$ cat src/rtl/multicycle_control.sv
// Main control FSM for the multi-cycle RV32I core: sequences FETCH/DECODE/EXECUTE/MEM/WB,
// drives datapath selects, write strobes and the memory handshake, and counts retired instructions.
module multicycle_control #(
    parameter int unsigned RESET_STATE_FETCH = 1,
    parameter int unsigned INSTRET_W         = 32
) (
    input  logic                 clk,
    input  logic                 rst,
    input  logic [31:0]          instr,
    input  logic                 branch_taken,
    input  logic                 mem_ready,
    output logic                 mem_req,
    output logic                 mem_we,
    output logic                 mem_addr_sel,
    output logic                 ir_we,
    output logic [1:0]           aluop,
    output logic [1:0]           alu_a_sel,
    output logic [1:0]           alu_b_sel,
    output logic                 reg_we,
    output logic [1:0]           wb_sel,
    output logic                 pc_we,
    output logic                 pc_src,
    output logic                 illegal,
    output logic                 halted,
    output logic [INSTRET_W-1:0] instret
);

    if (RESET_STATE_FETCH != 1) begin : g_reset_state_check
        $error("RESET_STATE_FETCH must be 1");
    end

    typedef enum logic [2:0] {
        S_FETCH, S_DECODE, S_EXECUTE, S_MEM, S_WB, S_BRTGT, S_TRAP, S_HALT
    } state_e;

    typedef enum logic [3:0] {
        C_OP, C_OPIMM, C_LUI, C_AUIPC, C_JAL, C_JALR,
        C_BRANCH, C_LOAD, C_STORE, C_SYSTEM, C_ILLEGAL
    } class_e;

    state_e                 state_q, state_d;
    class_e                 class_q, class_d;
    logic                   taken_q, taken_d;
    logic                   illegal_q, illegal_d;
    logic                   halted_q, halted_d;
    logic [INSTRET_W-1:0]   instret_q, instret_d;
    logic                   retire;
    logic                   unused_instr;

    assign unused_instr = ^instr[31:7];

    function automatic class_e decode_class(input logic [6:0] op);
        case (op)
            7'b0110011: decode_class = C_OP;
            7'b0010011: decode_class = C_OPIMM;
            7'b0110111: decode_class = C_LUI;
            7'b0010111: decode_class = C_AUIPC;
            7'b1101111: decode_class = C_JAL;
            7'b1100111: decode_class = C_JALR;
            7'b1100011: decode_class = C_BRANCH;
            7'b0000011: decode_class = C_LOAD;
            7'b0100011: decode_class = C_STORE;
            7'b1110011: decode_class = C_SYSTEM;
            default:    decode_class = C_ILLEGAL;
        endcase
    endfunction

    always_comb begin
        state_d   = state_q;
        class_d   = class_q;
        taken_d   = taken_q;
        illegal_d = illegal_q;
        halted_d  = halted_q;
        retire    = 1'b0;
        case (state_q)
            S_FETCH:  if (mem_ready) state_d = S_DECODE;
            S_DECODE: begin
                class_d = decode_class(instr[6:0]);
                case (class_d)
                    C_ILLEGAL: begin state_d = S_TRAP; illegal_d = 1'b1; end
                    C_SYSTEM:  begin state_d = S_HALT; halted_d  = 1'b1; end
                    default:   state_d = S_EXECUTE;
                endcase
            end
            S_EXECUTE: begin
                taken_d = branch_taken;
                case (class_q)
                    C_OP, C_OPIMM, C_LUI, C_AUIPC, C_JAL, C_JALR: state_d = S_WB;
                    C_LOAD, C_STORE: state_d = S_MEM;
                    C_BRANCH:        state_d = S_BRTGT;
                    default: begin state_d = S_TRAP; illegal_d = 1'b1; end
                endcase
            end
            S_MEM: if (mem_ready) begin
                state_d = (class_q == C_STORE) ? S_FETCH : S_WB;
                retire  = (class_q == C_STORE);
            end
            S_WB, S_BRTGT: begin
                state_d = S_FETCH;
                retire  = 1'b1;
            end
            default: state_d = state_q;
        endcase
        instret_d = retire ? instret_q + 1'b1 : instret_q;
    end

    always_ff @(posedge clk) begin
        if (rst) begin
            state_q   <= S_FETCH;
            class_q   <= C_OP;
            taken_q   <= 1'b0;
            illegal_q <= 1'b0;
            halted_q  <= 1'b0;
            instret_q <= '0;
        end else begin
            state_q   <= state_d;
            class_q   <= class_d;
            taken_q   <= taken_d;
            illegal_q <= illegal_d;
            halted_q  <= halted_d;
            instret_q <= instret_d;
        end
    end

    // Outputs depend only on state/class (plus the handshake in FETCH/MEM); rst masks all of them.
    always_comb begin
        mem_req      = 1'b0;
        mem_we       = 1'b0;
        mem_addr_sel = 1'b0;
        ir_we        = 1'b0;
        aluop        = 2'b00;
        alu_a_sel    = 2'b00;
        alu_b_sel    = 2'b00;
        reg_we       = 1'b0;
        wb_sel       = 2'b00;
        pc_we        = 1'b0;
        pc_src       = 1'b0;
        case (state_q)
            S_FETCH: begin
                mem_req = 1'b1;
                ir_we   = mem_ready;
            end
            S_EXECUTE: case (class_q)
                C_OP:     aluop = 2'b10;
                C_OPIMM:  begin aluop = 2'b11; alu_b_sel = 2'b01; end
                C_LUI:    begin alu_a_sel = 2'b10; alu_b_sel = 2'b01; end
                C_AUIPC:  begin alu_a_sel = 2'b01; alu_b_sel = 2'b01; end
                C_LOAD, C_STORE: alu_b_sel = 2'b01;
                C_JAL:    begin alu_a_sel = 2'b01; alu_b_sel = 2'b01; pc_we = 1'b1; pc_src = 1'b1; end
                C_JALR:   begin alu_b_sel = 2'b01; pc_we = 1'b1; pc_src = 1'b1; end
                C_BRANCH: begin aluop = 2'b01; pc_we = 1'b1; end
                default:  ;
            endcase
            S_BRTGT: begin
                alu_a_sel = 2'b01;
                alu_b_sel = 2'b01;
                pc_we     = taken_q;
                pc_src    = taken_q;
            end
            S_MEM: begin
                mem_req      = 1'b1;
                mem_addr_sel = 1'b1;
                mem_we       = (class_q == C_STORE);
                pc_we        = mem_ready && (class_q == C_STORE);
            end
            S_WB: begin
                reg_we = 1'b1;
                if (class_q == C_LOAD) wb_sel = 2'b01;
                else if (class_q == C_JAL || class_q == C_JALR) wb_sel = 2'b10;
                pc_we = !(class_q == C_JAL || class_q == C_JALR);
            end
            default: ;
        endcase
        if (rst) begin
            mem_req      = 1'b0;
            mem_we       = 1'b0;
            mem_addr_sel = 1'b0;
            ir_we        = 1'b0;
            aluop        = 2'b00;
            alu_a_sel    = 2'b00;
            alu_b_sel    = 2'b00;
            reg_we       = 1'b0;
            wb_sel       = 2'b00;
            pc_we        = 1'b0;
            pc_src       = 1'b0;
        end
    end

    assign illegal = illegal_q;
    assign halted  = halted_q;
    assign instret = instret_q;

endmodule
$ cat config.mk
export PLATFORM = asap7
export DESIGN_NAME = multicycle_control
export DESIGN_NICKNAME = d
export VERILOG_FILES = /design/src/rtl/multicycle_control.sv
export SDC_FILE = /design/constraint.sdc
export NUM_CORES = 1
export LEC_CHECK = 0
export BUFFER_PORTS_ARGS = -buffer_cell BUFx2_ASAP7_75t_R
export CAP_MARGIN = 20
export CORE_ASPECT_RATIO = 0.8
export CORE_MARGIN = 1
export CORE_UTILIZATION = 52
export CORNER = WC
export DETAILED_ROUTE_END_ITERATION = 8
export GPL_ROUTABILITY_DRIVEN = 0
export HOLD_SLACK_MARGIN = 15.0
export PLACE_DENSITY = 0.88
export SLEW_MARGIN = 20
export SYNTH_ARGS = -nofsm -noshare
export SYNTH_HDL_FRONTEND = slang
export SYNTH_SLANG_ARGS = --single-unit
$ cat constraint.sdc
# times in ps, capacitances in fF
create_clock -name clk -period 1480 [get_ports clk]
set_clock_uncertainty 10 [all_clocks]
set_input_delay 148 -clock clk [delete_from_list [all_inputs] [get_ports clk]]
set_output_delay 148 -clock clk [all_outputs]
set_load 1 [all_outputs]
==> results of run 1 <==
-- cells in the mapped netlist (11+ instances only) --
master,count,area [um2]
AND3x1,25,2.19
AND4x1,12,1.22
AND5x1,12,1.40
AO21x1,25,2.19
BUFx2,23,1.68
DFFHQNx1,42,12.2
INVx1,55,2.41
NAND2x1,11,0.962
NOR2x1,25,2.19
OA21x2,13,1.33
OR3x1,23,2.01
OR4x1,20,2.04
-- power groups by stage --
stage | clock, uW | sequential, uW | combinational (uW)
after detailed placement | 0 | 38.1 | 31.2
final | 12.5 | 37.0 | 31.4
after floorplan | 0 | 33.4 | 33.7
after global placement | 0 | 38.0 | 30.8
after CTS | 12.5 | 36.9 | 31.2
after global routing | 13.3 | 37.4 | 33.1
-- layout make-up --
class	instances	share of cell area [%]
Clock buffer	6	1.00
Clock inverter	1	0.152
Inverter	55	5.02
Multi-Input combinational cell	248	55.2
Sequential cell	42	25.6
Tap cell	60	3.65
Tie cell	1	0.0914
Timing Repair Buffer	61	9.29
-- worst min-delay path by stage --
stage	end	start	cells after the start	slack (ps)
4_1_cts	instret[3]	instret[3]	1	82
3_3_place_gp	instret[3]	instret[3]	1	78
6_report	instret[3]	instret[3]	1	82
5_1_grt	instret[3]	instret[3]	1	86
3_5_place_dp	instret[3]	instret[3]	1	82
2_1_floorplan	instret[3]	instret[3]	1	74
-- sequential cells by signal, indices dropped and copies added, names as in the netlist --
name,cells
class_q,4
halted,1
illegal,1
instret,32
state_q,3
taken_q,1
-- worst max-delay path: stages --
cell and delay, ps:
BUFx2 98, INVx1 44, BUFx2 97, AND3x1 55, AND2x2 34, OR3x1 41, BUFx2 31
-- metal layers --
metal	track usage (%)	up-vias
M4	2.27	47
M2	20.0	1901
M6	0	0
M3	17.1	261
M5	2.71	0
M1	-	1415
M7	0	-
-- cell families (layout without fill, tap and decap cells) --
family,after synthesis,after routing
xor gates and xnor gates,4,4
buffers and inverters,86,123
other,1,1
AOI/OAI and AO/OA,71,71
and+or+nand+nor,173,173
DFF,42,42
-- stage by stage --
step	instances	power, uW	util [%]	area, um2
after floorplan	377	67.1	-	43.8
after global placement	467	68.8	57.2	47.3
after detailed placement	467	69.3	57.2	47.3
after CTS	474	80.7	57.9	47.9
after global routing	474	83.8	57.9	47.9
final	474	80.8	57.9	47.9
==> summary.txt, run 1 <==
Status
  • Status: finished clean

STA
  • Max-Slew Margin vs Limit: 35.0%
  • Fmax: 1390 MHz
  • Max-slew violations: 0
  • Final TNS setup: 0 ps
  • Endpoints failing hold: 0
  • Tmin final: 718 ps
  • RSZ-0062 raised after global routing: no
  • Final period utilization: 48.5%
  • Worst Max-Slew Pin Slew: 208 ps
  • Setup violators final: 0
  • Hold Slack: 81.9 ps
  • Post-route setup slack: 762 ps

Detailed routing
  • ANT nets after route: 0
  • Pre-antenna DRT Iters: 5
  • DR iter-0 viols: 78
  • Final wirelength: 887 um
  • Vias/cell: 7.65
  • Drc violations: 0
  • Drt wl/cell: 1.87 um
  • M3 wire len: 428 um
  • M2 Wirelength: 320 um
  • M4 routed WL: 99 um
  • Highest routed layer: M5
  • Via count: 3624

Finish
  • Most common cell after layout, fill and taps aside: BUFx2
  • Nets: 450
  • Fillers: 450
  • Multi-input logic area: 26.4 um2
  • Fraction of layout cells with a size suffix above 1: 31.6%
  • Most frequent cells in the layout: BUFx2 (66), INVx1 (55), DFFHQNx1 (42)
  • Storage element area: 12.2 um2
  • Ant diodes: 0
  • Area Growth Syn to Fin: 9.21%

Global route
  • Largest net degree at the start of global routing: 36
  • Vias in the first global route: 3324
  • Tot GR Track Use: 8.66%
  • First-pass GRT wire length: 1440 um
  • GRT Residual Overflow: 0

Critical path
  • Critical Path Start Type: input pin
  • CP Capture Type: primary output
  • Worst r2r dst: instret[31]
  • Max Fanout on Critical Path: 35
  • Worst R2R Start: instret[17]
  • Reg2Reg Depth: 5
  • Worst EP required: 1322 ps
  • Worst Setup SP: rst
  • Critical Path Sink: pc_we
  • R2R setup slack: 939 ps
  • Crit path kind: in2out
  • Worst path arrival time: 560 ps

Power and ir drop
  • Peak supply drop: 0.670 mV
  • Leakage power: 0.606 uW
  • Power Density: 1690 mW/mm2
  • Comb pwr share: 38.8%
  • Switching Share: 38.5%
  • Clock power frac: 15.4%
  • Seq pwr share: 45.8%
  • Sw power: 31.2 uW
  • Internal power: 49.1 uW

Clock network
  • Post_cts resized: 0
  • Worst skew pair latency: 83 ps
  • Root Buffer: BUFx2
  • CTS Buf Count: 5
  • CTS tree: done
  • H-tree levels: 2
  • # hold bufs at CTS: 0
  • Clk sinks: 42
  • Max clock buf depth: 2
  • Clock transition at the registers of the reported paths: 59 ps
  • Postcts setup bufs: 0

Yosys
  • Sequential fraction of the synthesis area: 27.9%
  • Top FF cell, synth: DFFHQNx1
  • Largest family of logic cells by synthesized area: simple AND/OR/NAND/NOR gates
  • Mapped Nets: 413
  • Async SR Flop Fraction: 0%
  • Number of unique standard cell types used by synthesis: 36
  • Post-synthesis simple-gate area fraction: 38.8%
  • Avg Inst Size Synth: 0.116 um2
  • XOR/XNOR share of the synthesized area: 1.46%
  • Compound-gate portion of the synthesized area: 20.1%
  • Synthesized area: 43.8 um2
  • Adder-Cell Fraction of Synth Area: 0%
  • Yosys reg bits: 42
  • Instance count of the mapped netlist: 377
  • Synth warn: 1

Placement
  • Number of buffers added on ports: 58
  • Post-DP HPWL: 652 um
  • Setup slack at placement: 768 ps

Floorplanning
  • Row count: 30
  • Core Box Area: 82.7 um2
  • Die footprint: 125 um2
  • Die height: 10.2 um
  • Top Ports: 85
  • Die X-Extent: 12.3 um
  • Initial Util: 53.0%

Run
  • MaxCap Viol Count: 0

Min path
  • Hold WC Path Type: reg2reg
(Power assumes the default switching activity.)
==> run 2, diff against run 1 <==
ABC_AREA = 1   (was unset)
clock period = 700 ps   (was 1480 ps; I/O delays follow)
==> summary.txt, run 2 <==
STA
  • Max-slew violations: 0 (unchanged)
  • Tmin final: 590 ps
  • Worst Max-Slew Pin Slew: 168 ps (-40.1 ps)
  • Fmax: 1690 MHz
  • Max-Slew Margin vs Limit: 47.5% (+13 points)
  • Endpoints failing hold: 0 (unchanged)
  • Final TNS setup: 0 ps (unchanged)
  • RSZ-0062 raised after global routing: no
  • Setup violators final: 0 (unchanged)
  • Final period utilization: 84.3%

Detailed routing
  • Drc violations: 0 (unchanged)
  • Drt wl/cell: 1.63 um (-13%)
  • ANT nets after route: 0 (unchanged)
  • Via count: 3422 (-5.6%)
  • Vias/cell: 6.49 (-15%)
  • Pre-antenna DRT Iters: 4 (-1)
  • Final wirelength: 859 um (-3.2%)
  • DR iter-0 viols: 96 (+23%)

Yosys
  • Instance count of the mapped netlist: 410 (+8.8%)
  • Top FF cell, synth: DFFHQNx1
  • Yosys reg bits: 42 (unchanged)
  • Synth warn: 1 (unchanged)
  • Largest area contributor in the netlist: DFFHQNx1
  • Post-synth top cells: NOR2x1 (66), INVx1 (65), NAND2x1 (52), DFFHQNx1 (42), AND3x1 (32)
  • Most area-consuming cells after synthesis: DFFHQNx1 (27%), NOR2x1 (13%), NAND2x1 (10%)
  • Synth top area share: 27.3% (-0.62 points)
  • Number of unique standard cell types used by synthesis: 27 (-25%)
  • Mapped Nets: 446 (+8.0%)
  • Sequential fraction of the synthesis area: 27.3% (-0.62 points)
  • Async SR Flop Fraction: 0% (unchanged)
  • Count leader, synth: NOR2x1
  • Avg Inst Size Synth: 0.109 um2 (-6.0%)
  • Synthesized area: 44.8 um2 (+2.3%)

Min path
  • Hold path start: rst
  • Hold WC Path Type: in2reg

Clock network
  • Root Buffer: BUFx2
  • Max clock buf depth: 2 (unchanged)
  • H-tree levels: 2 (unchanged)
  • Worst skew pair latency: 83 ps (about the same)
  • CTS tree: done
  • # hold bufs at CTS: 0 (unchanged)
  • Post_cts resized: 0 (unchanged)
  • Clock transition at the registers of the reported paths: 58 ps (about the same)
  • Postcts setup bufs: 0 (unchanged)
  • CTS Buf Count: 5 (unchanged)
  • Clk sinks: 42 (unchanged)

Critical path
  • Crit path kind: reg2reg
  • Worst path arrival time: 643 ps (+83 ps)
  • Worst Setup SP: state_q[1]
  • Worst EP required: 752 ps (-570 ps)
  • Worst R2R Start: state_q[1]
  • Critical Path Start Type: flip-flop
  • CP Capture Type: flip-flop
  • Max Fanout on Critical Path: 10 (-71%)

Global route
  • Tot GR Track Use: 8.40% (-0.27 points)
  • Largest net degree at the start of global routing: 20 (-44%)
  • GRT Residual Overflow: 0 (unchanged)
  • First-pass GRT wire length: 1430 um (-0.55%)
  • Vias in the first global route: 3280 (-1.3%)

Floorplanning
  • Initial Util: 53.7% (+0.63 points)
  • Die X-Extent: 12.4 um (+0.95%)
  • Row count: 30 (unchanged)
  • Die footprint: 128 um2 (+1.9%)
  • Die height: 10.3 um (+0.91%)
  • Top Ports: 85 (unchanged)
  • Core Box Area: 83.5 um2 (+1.1%)

Finish
  • Fraction of layout cells with a size suffix above 1: 25.3% (-6.4 points)
  • Storage element area: 12.2 um2 (unchanged)
  • Ant diodes: 0 (unchanged)
  • Area Growth Syn to Fin: 12.8%
  • Multi-input logic area: 28.4 um2 (+7.4%)
  • Nets: 502 (+12%)
  • Fillers: 464 (+3.1%)
  • Max reg flops: 32 (unchanged)
  • Most common cell after layout, fill and taps aside: BUFx2
  • Most frequent cells in the layout: BUFx2 (68), NOR2x1 (66), INVx1 (64)

Placement
  • Post-DP HPWL: 699 um (+7.3%)
  • Number of buffers added on ports: 58 (unchanged)

Status
  • Status: finished clean

Run
  • MaxCap Viol Count: 0 (unchanged)

Power and ir drop
  • Total Power: 171 uW (+110%)
  • Leakage power: 0.624 uW (+3.0%)
  • Peak supply drop: 1.21 mV (+81%)
  • Power Density: 3390 mW/mm2 (+100%)
## run 2: worst max-delay path, stage by stage, from the launching register on
cell	delay [ps]
DFFHQNx1	132
INVx1	61
NOR2x1	49
AOI21x1	92
INVx2	76
BUFx2	71
NAND2x1	33
AND3x1	41
## run 2: layer usage
layer  global-route usage (%)  routed length [um]  part of all wire (%)
M2                       19.4                 339                    39
M3                       16.3                 397                    46
M4                       3.36                  97                    11
M5                       1.85                  24                   2.8
M6                          0                   0                     0
M7                          0                   0                     0
## run 2: layout make-up
cell class / instances / area share [%]
Sequential cell: 42 / 24.2
Tie cell: 1 / 0.0865
Tap cell: 60 / 3.46
Multi-Input combinational cell: 287 / 56.2
Timing Repair Buffer: 63 / 9.08
Inverter: 66 / 5.77
Clock buffer: 6 / 0.951
Clock inverter: 2 / 0.288
## run 2: cells by family after synthesis
kind of cell	Yosys count	share of synthesized area (%)
other	1	0.0976
DFF	42	27.3
buffers and inverters	80	9.24
AOI/OAI and AO/OA	83	20.5
xor gates and xnor gates	1	0.358
and+or+nand+nor	203	42.5
## run 2: metrics by stage
stage / cells / utilization [%] / area (um2) / hold slack (ps) / worst slack, ps
floorplan: 410 / - / 44.8 / 79.4 / 245
detailed placement: 519 / 59.8 / 50.0 / 85.4 / 126
finish: 527 / 60.5 / 50.6 / 28.6 / 110
CTS: 527 / 60.5 / 50.6 / 26.4 / 121
global placement: 519 / 59.8 / 50.0 / 83.7 / 133
global route: 527 / 60.5 / 50.6 / 23.3 / 99.8
## run 2: where the power goes
group	leakage (uW)	total [uW]	switching [uW]	internal, uW
sequential	0.107	73.3	7.48	65.7
clock	0.00872	28.0	19.2	8.80
combinational	0.508	69.9	40.5	28.9
total	0.624	171	67.2	103
## run 2: final timing paths
kind,endpoint,slack (ps),cells past startpoint
worst max-delay path,instret[1],110,7
worst min-delay path,state_q[0],29,4
worst max register to register,instret[1],110,7
worst min register to register,instret[3],83,1
